**src/rtl/serneg_pkg.sv**
```systemverilog
// Shared definitions for the bit-serial negator controller:
// state encoding, latency bound and the most-negative constant helper.
package serneg_pkg;

  typedef enum logic [1:0] {
    IDLE  = 2'd0,
    SHIFT = 2'd1,
    DRAIN = 2'd2,
    DONE  = 2'd3
  } state_t;

  localparam int SER_LAT_MAX = 4;

  // Value 1 followed by width-1 zeros; callers truncate to their own width.
  function automatic logic [63:0] most_neg(input int width);
    return 64'd1 << (width - 1);
  endfunction

endpackage

```
**src/rtl/serneg_if.sv**
```systemverilog
// Parallel word handshake between producer/consumer and the serial negator controller.
interface serneg_if #(parameter int WIDTH = 8);

  logic             in_valid;
  logic             in_ready;
  logic [WIDTH-1:0] in_data;
  logic             out_valid;
  logic             out_ready;
  logic [WIDTH-1:0] out_data;
  logic             out_ovf;

  modport master (
    output in_valid, in_data, out_ready,
    input  in_ready, out_valid, out_data, out_ovf
  );

  modport slave (
    input  in_valid, in_data, out_ready,
    output in_ready, out_valid, out_data, out_ovf
  );

endinterface

```
**src/rtl/serneg_capture.sv**
```systemverilog
// Tracks issued serial bits through the negator latency and shifts the
// returned ser_y stream into a parallel result, LSB arriving first.
module serneg_capture
  import serneg_pkg::*;
#(
  parameter int WIDTH   = 8,
  parameter int SER_LAT = 1
) (
  input  logic             t_clk,
  input  logic             r_n,
  input  logic             issue,
  input  logic             ser_y,
  output logic [WIDTH-1:0] res,
  output logic             cap_done
);

  localparam int CNT_W = $clog2(WIDTH);

  logic             cap_en;
  logic [CNT_W-1:0] cap_cnt;

  generate
    if (SER_LAT == 0) begin : g_nodly
      assign cap_en = issue;
    end else begin : g_dly
      logic [SER_LAT-1:0] dly;

      always_ff @(posedge t_clk or negedge r_n) begin
        if (!r_n) begin
          dly <= '0;
        end else begin
          dly[0] <= issue;
          for (int i = 1; i < SER_LAT; i++) begin
            dly[i] <= dly[i-1];
          end
        end
      end

      assign cap_en = dly[SER_LAT-1];
    end
  endgenerate

  assign cap_done = cap_en && (cap_cnt == CNT_W'(WIDTH - 1));

  always_ff @(posedge t_clk or negedge r_n) begin
    if (!r_n) begin
      res     <= '0;
      cap_cnt <= '0;
    end else if (cap_en) begin
      res     <= {ser_y, res[WIDTH-1:1]};
      cap_cnt <= cap_done ? '0 : cap_cnt + CNT_W'(1);
    end
  end

endmodule

```
**src/rtl/serneg_ctrl.sv**
```systemverilog
// Sequences one word at a time through an external bit-serial negator:
// parallel in, LSB-first serial out, deserialised result back to parallel.
module serneg_ctrl
  import serneg_pkg::*;
#(
  parameter int WIDTH   = 8,
  parameter int SER_LAT = 1
) (
  input  logic     t_clk,
  input  logic     r_n,
  serneg_if.slave  bus,
  output logic     busy,
  output logic     ser_i,
  output logic     ser_r,
  input  logic     ser_y
);

  localparam int               CNT_W    = $clog2(WIDTH);
  localparam logic [WIDTH-1:0] MOST_NEG = WIDTH'(most_neg(WIDTH));

  state_t           state, state_nxt;
  logic [CNT_W-1:0] k;
  logic [WIDTH-1:0] shreg;
  logic [WIDTH-1:0] res;
  logic             ovf_q;
  logic             accept;
  logic             last_bit;
  logic             cap_done;

  assign accept   = (state == IDLE) && bus.in_valid;
  assign last_bit = (k == CNT_W'(WIDTH - 1));

  always_ff @(posedge t_clk or negedge r_n) begin
    if (!r_n) begin
      state <= IDLE;
    end else begin
      state <= state_nxt;
    end
  end

  always_ff @(posedge t_clk or negedge r_n) begin
    if (!r_n) begin
      k     <= '0;
      shreg <= '0;
      ovf_q <= 1'b0;
    end else if (accept) begin
      k     <= '0;
      shreg <= bus.in_data;
      ovf_q <= (bus.in_data == MOST_NEG);
    end else if (state == SHIFT) begin
      k     <= last_bit ? '0 : k + CNT_W'(1);
      shreg <= {1'b0, shreg[WIDTH-1:1]};
    end
  end

  // ser_r is held high while idle so the negator's seen-one flag stays clear.
  always_comb begin
    state_nxt     = state;
    bus.in_ready  = 1'b0;
    bus.out_valid = 1'b0;
    bus.out_data  = res;
    bus.out_ovf   = ovf_q;
    busy          = 1'b1;
    ser_i         = 1'b0;
    ser_r         = 1'b0;
    case (state)
      IDLE: begin
        bus.in_ready = 1'b1;
        busy         = 1'b0;
        ser_r        = 1'b1;
        if (bus.in_valid) state_nxt = SHIFT;
      end
      SHIFT: begin
        ser_i = shreg[0];
        ser_r = (k == '0);
        if (last_bit) state_nxt = (SER_LAT > 0) ? DRAIN : DONE;
      end
      DRAIN: begin
        if (cap_done) state_nxt = DONE;
      end
      DONE: begin
        bus.out_valid = 1'b1;
        if (bus.out_ready) state_nxt = IDLE;
      end
      default: state_nxt = IDLE;
    endcase
  end

  serneg_capture #(
    .WIDTH   (WIDTH),
    .SER_LAT (SER_LAT)
  ) u_capture (
    .t_clk    (t_clk),
    .r_n      (r_n),
    .issue    (state == SHIFT),
    .ser_y    (ser_y),
    .res      (res),
    .cap_done (cap_done)
  );

endmodule

```
**src/flat_wrapper.sv**
```systemverilog
// flat-port wrapper written by rule: the top's interface ports become plain ports
module serneg_ctrl_flat import serneg_pkg::*;
#(
  parameter int WIDTH   = 8,
  parameter int SER_LAT = 1
)
  (t_clk, r_n, busy, ser_i, ser_r, ser_y, bus_in_valid, bus_in_data, bus_out_ready, bus_in_ready, bus_out_valid, bus_out_data, bus_out_ovf);
  serneg_if #(.WIDTH(WIDTH)) bus_i ();
  input  logic t_clk;
  input  logic r_n;
  output logic busy;
  output logic ser_i;
  output logic ser_r;
  input  logic ser_y;
  input wire logic [$bits(bus_i.in_valid)-1:0] bus_in_valid;
  input wire logic [$bits(bus_i.in_data)-1:0] bus_in_data;
  input wire logic [$bits(bus_i.out_ready)-1:0] bus_out_ready;
  output wire logic [$bits(bus_i.in_ready)-1:0] bus_in_ready;
  output wire logic [$bits(bus_i.out_valid)-1:0] bus_out_valid;
  output wire logic [$bits(bus_i.out_data)-1:0] bus_out_data;
  output wire logic [$bits(bus_i.out_ovf)-1:0] bus_out_ovf;
  assign bus_i.in_valid = bus_in_valid;
  assign bus_i.in_data = bus_in_data;
  assign bus_i.out_ready = bus_out_ready;
  assign bus_in_ready = bus_i.in_ready;
  assign bus_out_valid = bus_i.out_valid;
  assign bus_out_data = bus_i.out_data;
  assign bus_out_ovf = bus_i.out_ovf;
  serneg_ctrl #(.WIDTH(WIDTH), .SER_LAT(SER_LAT)) u_core (.t_clk(t_clk), .r_n(r_n), .bus(bus_i), .busy(busy), .ser_i(ser_i), .ser_r(ser_r), .ser_y(ser_y));
endmodule
```
**config.mk**
```make
export PLATFORM = ihp-sg13g2
export DESIGN_NAME = serneg_ctrl_flat
export DESIGN_NICKNAME = d
export VERILOG_FILES = /design/src/rtl/serneg_pkg.sv /design/src/rtl/serneg_if.sv /design/src/rtl/serneg_capture.sv /design/src/rtl/serneg_ctrl.sv /design/src/flat_wrapper.sv
export SDC_FILE = /design/constraint.sdc
export NUM_CORES = 1
export LEC_CHECK = 0
export ABC_CLOCK_PERIOD_IN_PS = 1800
export BUFFER_PORTS_ARGS = -buffer_cell sg13g2_buf_4
export CAP_MARGIN = 40
export CORE_ASPECT_RATIO = 1.25
export CORE_UTILIZATION = 40
export CTS_BUF_LIST = sg13g2_buf_8 sg13g2_buf_16
export DETAILED_ROUTE_END_ITERATION = 8
export PLACE_DENSITY_LB_ADDON = 0.1
export SYNTH_ARGS = -nofsm -noshare
export SYNTH_HDL_FRONTEND = slang
export SYNTH_SLANG_ARGS = --single-unit
```
**constraint.sdc**
```tcl
create_clock -name t_clk -period 1.8 [get_ports t_clk]
set_input_delay 0.09 -clock t_clk [delete_from_list [all_inputs] [get_ports t_clk]]
set_output_delay 0.09 -clock t_clk [all_outputs]
set_load 0.01 [all_outputs]
```
# ---- Word level (Yosys, flattened, before mapping)
# Index checks and enable logic that the tools add are counted.
dict set report word_totals {
  regBits 26
  inputBits 13
  wordCells 41
}
dict set report classes {
  addsub 2
  n_eq_ne 10
  mux 16
  reduce_logical 6
}
# op n
set op_table {}
lappend op_table {{2-to-1 mux 8 bit} 2}
lappend op_table {{2-to-1 mux 3 bit} 4}
lappend op_table {{== test 8 bit (second input constant)} 1}
lappend op_table {{2-to-1 mux 2 bit} 4}
lappend op_table {{case mux 2 bit (4 select lines)} 1}
lappend op_table {{adder 3 x 1 -> 3 bit (second input constant)} 2}
lappend op_table {{== test 3 bit (second input constant)} 2}
lappend op_table {{inequality test 2 bit (second input constant)} 3}
lappend op_table {{== test 2 bit (second input constant)} 2}
lappend op_table {{2-to-1 mux 1 bit} 4}
lappend op_table {{AND reduction 4 bit} 1}
lappend op_table {{zero test 3 bit} 1}
lappend op_table {{== test 2 x 1 -> 1 bit (second input constant)} 1}
lappend op_table {{logical AND 1 bit} 2}
lappend op_table {{zero test 2 bit} 1}
lappend op_table {{inequality test 2 x 1 -> 1 bit (second input constant)} 1}
lappend op_table {{case mux 1 bit (2 select lines)} 1}
lappend op_table {{nonzero test 2 bit} 1}

# ---- Logic depth before layout (Yosys ltp)
# Gate-level depths: netlist of run 1.
dict set report depth {
  ltp_word 4
  ltp_mapped 4
}

# ---- Cells and area by module
# From an unflattened synthesis of run 1, not the netlist that was laid out.
dict set report unflattened {
  hier_cells 110
  area_unflattened_um2 2223.9
}
# module instances cells_each area_per_inst_um2
set modules_own_cells {}
lappend modules_own_cells {serneg_ctrl 1 82 1369.3}
lappend modules_own_cells {serneg_capture 1 28 854.6}

# ---- Worst setup path before layout of run 1
# OpenSTA, ideal clock, no wires.
dict set report synth_path {
  path_kind {reg2reg}
  from {register u_core.state[1]}
  to {register u_core.ovf_q, in the netlist u_core.bus.out_ovf}
  arrival_ns 0.580
  slack_ns 1.098
  path_stages_with_launch 4
  path_buffers 0
  period_less_slack_ns 0.702
  path_cell_list {dfrbpq_1 > or2_1 > nor2_1 > mux2_1}
}
dict set report synth_between {
  elab_chain_len 2
}
# item line
set synth_lines {}
lappend synth_lines {{from (decl)} serneg_ctrl.sv:21} ;# state_t state, state_nxt;
lappend synth_lines {{from (signal assigned)} serneg_ctrl.sv:37} ;# state <= state_nxt;
lappend synth_lines {{zero test 2 bit} serneg_ctrl.sv:30} ;# assign accept = (state == IDLE) && bus.in_valid;
lappend synth_lines {{logical AND 1 bit} serneg_ctrl.sv:30}
lappend synth_lines {{to (signal assigned)} serneg_ctrl.sv:49} ;# ovf_q <= (bus.in_data == MOST_NEG);
lappend synth_lines {{to (decl)} serneg_ctrl.sv:25} ;# logic ovf_q;
# Every way passes these cells.
# A chain may end at the register's enable or synchronous reset.

# ---- Worst setup path in the final report of run 1
dict set report layout_path {
  from {register u_core.state[1]}
  to {output port bus_out_valid}
}
dict set report layout_between {
  elab_chain_len 2
}
# item line
set layout_lines {}
lappend layout_lines {{== test 2 bit} serneg_ctrl.sv:66} ;# case (state)
lappend layout_lines {{2-to-1 mux 1 bit} serneg_ctrl.sv:66}
lappend layout_lines {{to (decl)} flat_wrapper.sv:19} ;# output wire logic [$bits(bus_i.out_valid)-1:0] bus_out_valid;
# Every way passes these cells.

==> results of run 1 <==
-- layout by cell type, fill, tap and decap left out, drive strengths merged --
cell and n:
mux2 11, or4 1, nand3 2, o21ai 15
dfrbpq 26, buf 40, a21oi 2, nor2 6
and2 2, a22oi 15, nand2b 2, nand2 5
inv 7, nor4 1, xnor2 2, or2 4
xor2 1, nor2b 3, or3 1
-- metrics by stage --
stage / std cells / instance area, um2
5_1_grt: 146 / 2690
3_3_place_gp: 139 / 2560
6_report: 146 / 2690
2_1_floorplan: 108 / 2170
3_5_place_dp: 139 / 2560
4_1_cts: 146 / 2690
-- final timing paths --
check / slack [ps] / from / end / cells past startpoint
max: 870 / u_core.state[1] / bus_out_valid / 4
min: 110 / bus_out_ready / u_core.state[1] / 2
max reg2reg: 910 / u_core.state[0] / u_core.shreg[2] / 5
min reg2reg: 280 / u_core.u_capture.cap_cnt[2] / u_core.u_capture.cap_cnt[2] / 1
max in group asynchronous: 1360 / r_n / u_core.u_capture.cap_en / 2
min in group asynchronous: 150 / r_n / u_core.state[0] / 1
-- report_power, final --
| part | switching (mW) | internal [mW] |
|---|---|---|
| sequential | 0.135 | 1.16 |
| clock | 0.137 | 0.208 |
| combinational | 0.310 | 0.388 |
-- cell families (layout without fill, tap and decap cells) --
family                 after synthesis  in the layout  synth area share, %
AO/OA/AOI/OAI                       32             32                 14.6
buffers and inverters                9             47                 3.84
flip-flops                          26             26                 58.7
XOR/XNOR                             3              3                 2.01
multiplexers                        11             11                 9.19
AND/OR/NAND/NOR                     27             27                 11.7
-- flip-flops by register name, summed over array words and instances, names as in the netlist --
name                      flops
u_core.u_capture.cap_en       1
u_core.bus.out_ovf            1
u_core.u_capture.res          8
u_core.state                  2
u_core.shreg                  8
u_core.u_capture.cap_cnt      3
u_core.k                      3
-- metal layers --
layer / routed length, um / global-route usage (%)
Metal4: 7 / 0
Metal2: 2090 / 13.2
Metal3: 1640 / 6.89
Metal5: 0 / 0
-- final cells by class --
class	count	area, um2	area share, %
Clock buffer	5	118	4.39
Clock inverter	2	10.9	0.405
Inverter	5	27.2	1.01
Multi-Input combinational cell	73	815	30.3
Sequential cell	26	1270	47.4
Timing Repair Buffer	35	443	16.5
==> results.cfg, run 1 <==
[pwr]
peakVddDrop_mv = 8.23
p_leak_nw = 174
total_power_mw = 2.34
power_density_nw_per_um2 = 871

[placed_design]
gp_congestion = 0.517
dp_hpwl_mm = 2.94
io_buffer_count = 26
pre_cts_slack_ps = 917

[cells_and_area]
post_route_cells_drive_above_1_share_pct = 23.3
fin_util_pct = 51.9
n_antenna_cell = 0
num-fill-cells = 287
finalNetCount = 159
syn_to_final_growth_pct = 23.7

[global_routing]
grt_pass1_wl_mm = 6.13
antenna_found_initial = 0
grt_pass1_vias = 945
gr-total-overflow = 0
grt_max_degree = 9
track_usage_pct = 4.80

[detailed_routing]
drt_iter0_markers = 18
drc_errors = 0
ant_nets = 0
wire_per_inst_um = 25.6
dr.pass1.iters = 4
viasPerCell = 6.06
via_count = 885
drt-total-wl_mm = 3.73

[setup_path]
crit_fanout = 6
start_kind = flop
cp.arrival_ps = 840
worstPathCellList = buf_1, inv_1, nor2_1, buf_4
critical-path-max-stage-delay_ps = 210
path_class = reg -> out
path_buf_inv = 3
critPathTopFamily = buffers and inverters
slowest_stage = dfrbpq_1
worst-endpoint-required_ps = 1710
cp-end-kind = output port

[cts]
cts_max_level = 2
cts-buffers-inserted = 5
ctsResizeCount = 0
cts_tree = done
cts_hold_buffers = 0
cts.sinks = 26
insertion_delay_ps = 140
cts_buffer_depth = 2
cts-root-buf = buf_8
cts_setup_buffers = 0
clk_pin_slew_worst_paths_ps = 30

[yosys]
syn_area_per_cell_um2 = 20.1
yosysSeqAreaShare_pct = 58.7
yosys.area.top_type = dfrbpq_1
synthTopCellsByCount = 26 x dfrbpq_1, 15 x a22oi_1, 15 x o21ai_1
yosys_warnings = 1
synth_ff_type = dfrbpq_1
syn_area_um2 = 2170
synth_top_cells_by_area = dfrbpq_1 59%, mux2_1 9.2%, a22oi_1 7.5%
synth.most_common_cell = dfrbpq_1
synth_cells = 108
yosysTopAreaCellShare_pct = 58.7
ys_seq_elements = 26
yosysUniqueCellTypes = 22
synthesis.nets = 121

[floorplan]
core_um2 = 5180
taps = 0
die_area_um2 = 11800
die_w_um = 101
dieHeight_um = 117
initial_core_util_pct = 41.9
rows = 21
io_pins = 27

[timing]
slew_headroom_pct = 90.1
tns_ps = 0
rsz0062_at_grt = false
fmaxAchievable_ghz = 1.08
drv_slew = 0
period_minus_slack_ps = 930
timing.final.ws_setup_ps = 870
setup_viol = 0
fin_crit_sh_pct = 51.6
drv_fanout = 0
clock_skew_ps = 2.43
worst_pin_slew_ps = 248
hold_slack_ps = 105
hold_viol = 0

[min_path]
hp-class = in -> reg

[run_status]
status = complete, no violations

[flow_run]
max-cap-violations = 0
No activity file was read; power rests on OpenSTA's default activity.
==> inputs of run 2 (changes only) <==
ABC_CLOCK_PERIOD_IN_PS = 800   (was 1800)
clock period = 0.8 ns   (was 1.8 ns; I/O delays follow)
==> run 2 against run 1 <==
Worst setup slack lost 800 ps; sequential power grew 130%; non-clock buffer count grew 5; critical endpoint is now u_core.shreg[6]; sequential share of layout area shrank 1.0 points; clock skew is essentially flat; clock power grew 130%; global-route usage shrank 0.13 points; hold slack lost 40 ps.
==> results.cfg, run 2 (synthesis gave the netlist of run 1 again) <==
[global_routing]
grtUsagemetal3_pct = 7.64
grt_max_degree = 9
grt_pass1_wl_mm = 5.86
use_metal2_pct = 11.6
busiest_layer = Metal2
track_usage_pct = 4.67
antenna_found_initial = 0
grt_pass1_vias = 942
use_metal4_pct = 0
gr-total-overflow = 0

[cts]
insertion_delay_ps = 140
cts_buffer_depth = 2
cts_max_level = 2
clk_pin_slew_worst_paths_ps = 30
cts-root-buf = buf_8
cts_hold_buffers = 0
cts-buffers-inserted = 5
cts.sinks = 26
cts_tree = done

[cells_and_area]
fin_util_pct = 53.3
num-fill-cells = 285
syn_to_final_growth_pct = 27.2
finalNetCount = 164
largestRegisters = u_core.shreg (8), u_core.u_capture.res (8)
layout_commonest_cell = buf_4
final_cell_mix = 26 x buf_4, 22 x dfrbpq_1, 15 x a22oi_1, 15 x o21ai_1, 11 x mux2_1
post_route_cells_drive_above_1_share_pct = 29.1
n_antenna_cell = 0
seq_area_um2 = 1280
fin_area_um2 = 2760
multiInputGateArea_um2 = 824

[setup_path]
path_class = reg -> reg
crit_fanout = 8
ff2ff_path_depth = 5
crit_start = u_core.state[1]
cp-end-kind = flop
cp.arrival_ps = 740
worstReg2RegEnd = u_core.shreg[6]
reg2reg_from = u_core.state[1]
worst-endpoint-required_ps = 800
reg2reg_slack_ps = 70
endpoint = u_core.shreg[6]
start_kind = flop

[pwr]
p_sw_mw = 1.30
seqPwrFrac_pct = 54.9
p_clk_share_pct = 14.5
swShare_pct = 24.3
p_leak_nw = 171
power_density_nw_per_um2 = 1940
p_comb_share_pct = 30.6
total_power_mw = 5.37
peakVddDrop_mv = 10.2
intPower_mw = 4.06

[detailed_routing]
via_count = 887
drt_iter0_markers = 57
drt-total-wl_mm = 3.60
drc_errors = 0
ant_nets = 0
viasPerCell = 5.87
dr.pass1.iters = 2
wire_per_inst_um = 23.8

[floorplan]
core_um2 = 5180
die_w_um = 101
die_area_um2 = 11800
rows = 21
io_pins = 27
initial_core_util_pct = 41.9
taps = 0
dieHeight_um = 117

[timing]
rsz0062_at_grt = false
slew_headroom_pct = 91.6
drv_slew = 0
drv_fanout = 0
hold_viol = 0
fin_crit_sh_pct = 91.3
worst_pin_slew_ps = 211
period_minus_slack_ps = 731
clock_skew_ps = 2.20
fmaxAchievable_ghz = 1.37
setup_viol = 0
tns_ps = 0

[placed_design]
dp_hpwl_mm = 2.87
gp_congestion = 0.514
place_area_um2 = 2600
io_buffer_count = 26

[flow_run]
max-cap-violations = 0

[run_status]
status = complete, no violations

[min_path]
whs_path_depth = 2
hp-class = in -> reg
-- run 2: repair_timing --
action / in CTS / in global routing
setup buffers: 2 / 0
endpoints found under the hold margin: 0 / 0
endpoints found under the setup margin: 2 / 3
cloned: 0 / 0
gates resized for setup: 1 / 5
-- run 2: worst min-delay path by stage --
stage	start	to	slack [ps]
3_5_place_dp	bus_out_ready	u_core.state[1]	200
5_1_grt	bus_out_ready	u_core.state[1]	60
3_3_place_gp	bus_out_ready	u_core.state[1]	220
4_1_cts	bus_out_ready	u_core.state[1]	60
6_report	bus_out_ready	u_core.state[1]	70
2_1_floorplan	bus_out_ready	u_core.state[1]	120
-- run 2: power by group through the flow --
stage | Clock (mW) | Combinational [mW] | Sequential [mW]
after CTS | 0.794 | 1.65 | 2.94
final | 0.779 | 1.64 | 2.95
after global routing | 0.835 | 1.82 | 3.01
after floorplan | 0 | 0.977 | 2.90
after global placement | 0 | 1.60 | 2.94
after detailed placement | 0 | 1.61 | 2.95
-- run 2: routing by layer --
layer | vias up | routed length (um)
Metal3 | 2 | 1680
Metal4 | 0 | 10
Metal2 | 389 | 1910
Metal5 | - | 0
Metal1 | 496 | -
-- run 2: per-stage QoR --
step	hold slack (ps)	std cells	worst slack, ps
floorplan	119	108	97.9
global placement	221	142	73.0
detailed placement	201	142	45.5
CTS	55.5	151	6.68
global route	58.9	151	2.81
finish	65.2	151	69.4
-- run 2: cell type report --
| type | count | area share (%) |
|---|---|---|
| Clock buffer | 5 | 4.27 |
| Clock inverter | 2 | 0.394 |
| Inverter | 5 | 0.986 |
| Multi-Input combinational cell | 73 | 29.8 |
| Sequential cell | 26 | 46.4 |
| Timing Repair Buffer | 40 | 18.1 |
-- run 2: worst max-delay path: stages (launching register included) --
cell	delay [ps]
dfrbpq_2	200
buf_8	90
nor2b_2	50
buf_2	110
a22oi_1	70
o21ai_1	60
==> inputs of run 3 (changes only) <==
ABC_CLOCK_PERIOD_IN_PS = 850   (was 800)
clock period = 0.85 ns   (was 0.8 ns; I/O delays follow)
==> run 3 against run 2 <==
Global-route usage grew 0.078 points; sequential cell count did not move; count of clock-buffer cells in the layout did not move; power fell by 6.2%; sequential power down 6%; critical path type is now reg -> out; critical endpoint is now bus_out_valid.
==> results.cfg, run 3 (synthesis gave the netlist of run 1 again) <==
[global_routing]
gr-total-overflow = 0
grt_max_degree = 9
grt_pass1_vias = 984
track_usage_pct = 4.74
grt_pass1_wl_mm = 6.19
antenna_found_initial = 0

[floorplan]
taps = 0
io_pins = 27
die_w_um = 101
core_um2 = 5180
dieHeight_um = 117
rows = 21
die_area_um2 = 11800
initial_core_util_pct = 41.9

[cts]
cts_tree = done
cts-buffers-inserted = 5
cts-root-buf = buf_8
cts.sinks = 26
cts_hold_buffers = 0
cts_buffer_depth = 2
clk_pin_slew_worst_paths_ps = 30
insertion_delay_ps = 140
cts_max_level = 2

[detailed_routing]
wire_per_inst_um = 24.9
drc_errors = 0
drt-total-wl_mm = 3.76
drt_iter0_markers = 35
metal2_length_mm = 2.01
dr_wl_metal4_um = 114
wl_metal3_mm = 1.64
maxUsedRoutingLayer = Metal4
via_count = 944
ant_nets = 0
dr.pass1.iters = 4
viasPerCell = 6.25

[flow_run]
max-cap-violations = 0

[timing]
fin_crit_sh_pct = 92.3
timing.final.ws_setup_ps = 65.1
period_minus_slack_ps = 785
slew_headroom_pct = 91.2
drv_slew = 0
clock_skew_ps = 3.01
fmaxAchievable_ghz = 1.27
worst_pin_slew_ps = 221
setup_viol = 0
hold_viol = 0
drv_fanout = 0
tns_ps = 0
rsz0062_at_grt = false

[pwr]
swShare_pct = 24.9
peakVddDrop_mv = 7.65
p_sw_mw = 1.25
seqPwrFrac_pct = 55.1
total_power_mw = 5.03
intPower_mw = 3.78
p_leak_nw = 170
p_comb_share_pct = 30.4
power_density_nw_per_um2 = 1840
p_clk_share_pct = 14.5

[setup_path]
slowest_stage = dfrbpq_2
path_class = reg -> out
start_kind = flop
cp-end-kind = output port
cp.arrival_ps = 740
crit_fanout = 7
worst-endpoint-required_ps = 810
path_buf_inv = 3
critical-path-max-stage-delay_ps = 220
worstPathCellList = buf_2, inv_1, nor2_2, buf_4
critPathTopFamily = buffers and inverters

[min_path]
hp-class = in -> reg

[cells_and_area]
post_route_cells_drive_above_1_share_pct = 27.8
n_antenna_cell = 0
layout_commonest_cell = buf_4
largestRegisters = u_core.shreg (8), u_core.u_capture.res (8)
seq_area_um2 = 1280
multiInputGateArea_um2 = 818
num-fill-cells = 293
fin_util_pct = 52.9
finalNetCount = 164
final_cell_mix = 26 x buf_4, 25 x dfrbpq_1, 15 x a22oi_1, 15 x o21ai_1, 11 x mux2_1
syn_to_final_growth_pct = 26.1

[placed_design]
io_buffer_count = 26
dp_hpwl_mm = 2.97
pre_cts_slack_ps = 72.8
gp_congestion = 0.495

[run_status]
status = complete, no violations
[run 3: through the flow]
step,cell area (um2),cells,hold slack (ps)
6_report,2740,151,62.2
4_1_cts,2730,151,63.6
2_1_floorplan,2170,108,121
3_5_place_dp,2590,142,206
5_1_grt,2740,151,60.3
3_3_place_gp,2590,142,212
[run 3: worst paths after layout]
| check | from | end | slack (ps) | cells after the start |
|---|---|---|---|---|
| worst max register to register | u_core.state[0] | u_core.shreg[5] | 90 | 4 |
| worst min register to register | u_core.u_capture.cap_cnt[1] | u_core.u_capture.cap_cnt[1] | 280 | 1 |
| worst min-delay path | bus_out_ready | u_core.state[1] | 60 | 2 |
| max in group asynchronous | r_n | u_core.u_capture.res[6] | 470 | 2 |
| worst max-delay path | u_core.state[1] | bus_out_valid | 70 | 4 |
| min in group asynchronous | r_n | u_core.shreg[0] | 90 | 1 |
[run 3: timing repair]
item / in CTS / in global routing
setup endpoints to repair: 2 / 2
setup buffers: 2 / 0
resized for setup: 1 / 3
[run 3: area by class of cell]
cell class | instances | area share (%)
inverter | 5 | 0.993
clock buffer | 5 | 4.30
clock inverter | 2 | 0.397
sequential | 26 | 46.6
multi-input combinational | 73 | 29.9
timing repair buffer | 40 | 17.9
[run 3: power by group through the flow]
| stage | Sequential [mW] | Clock [mW] | Combinational [mW] |
|---|---|---|---|
| floorplan | 2.73 | 0 | 0.920 |
| global placement | 2.77 | 0 | 1.47 |
| detailed placement | 2.79 | 0 | 1.49 |
| CTS | 2.78 | 0.744 | 1.53 |
| global route | 2.84 | 0.787 | 1.69 |
| finish | 2.77 | 0.731 | 1.53 |
[run 3: worst reg2reg max path: cells and delay by family (launching register included)]
kind | cells | stage delay, ps
buf+inv | 1 | 120
flops | 1 | 230
simple gates | 1 | 150
compound gates | 2 | 120
[run 3: routing by layer]
layer	up-vias	global-route usage, %
Metal1	493	-
Metal2	429	12.3
Metal3	22	7.22
Metal4	0	0.207
Metal5	-	0
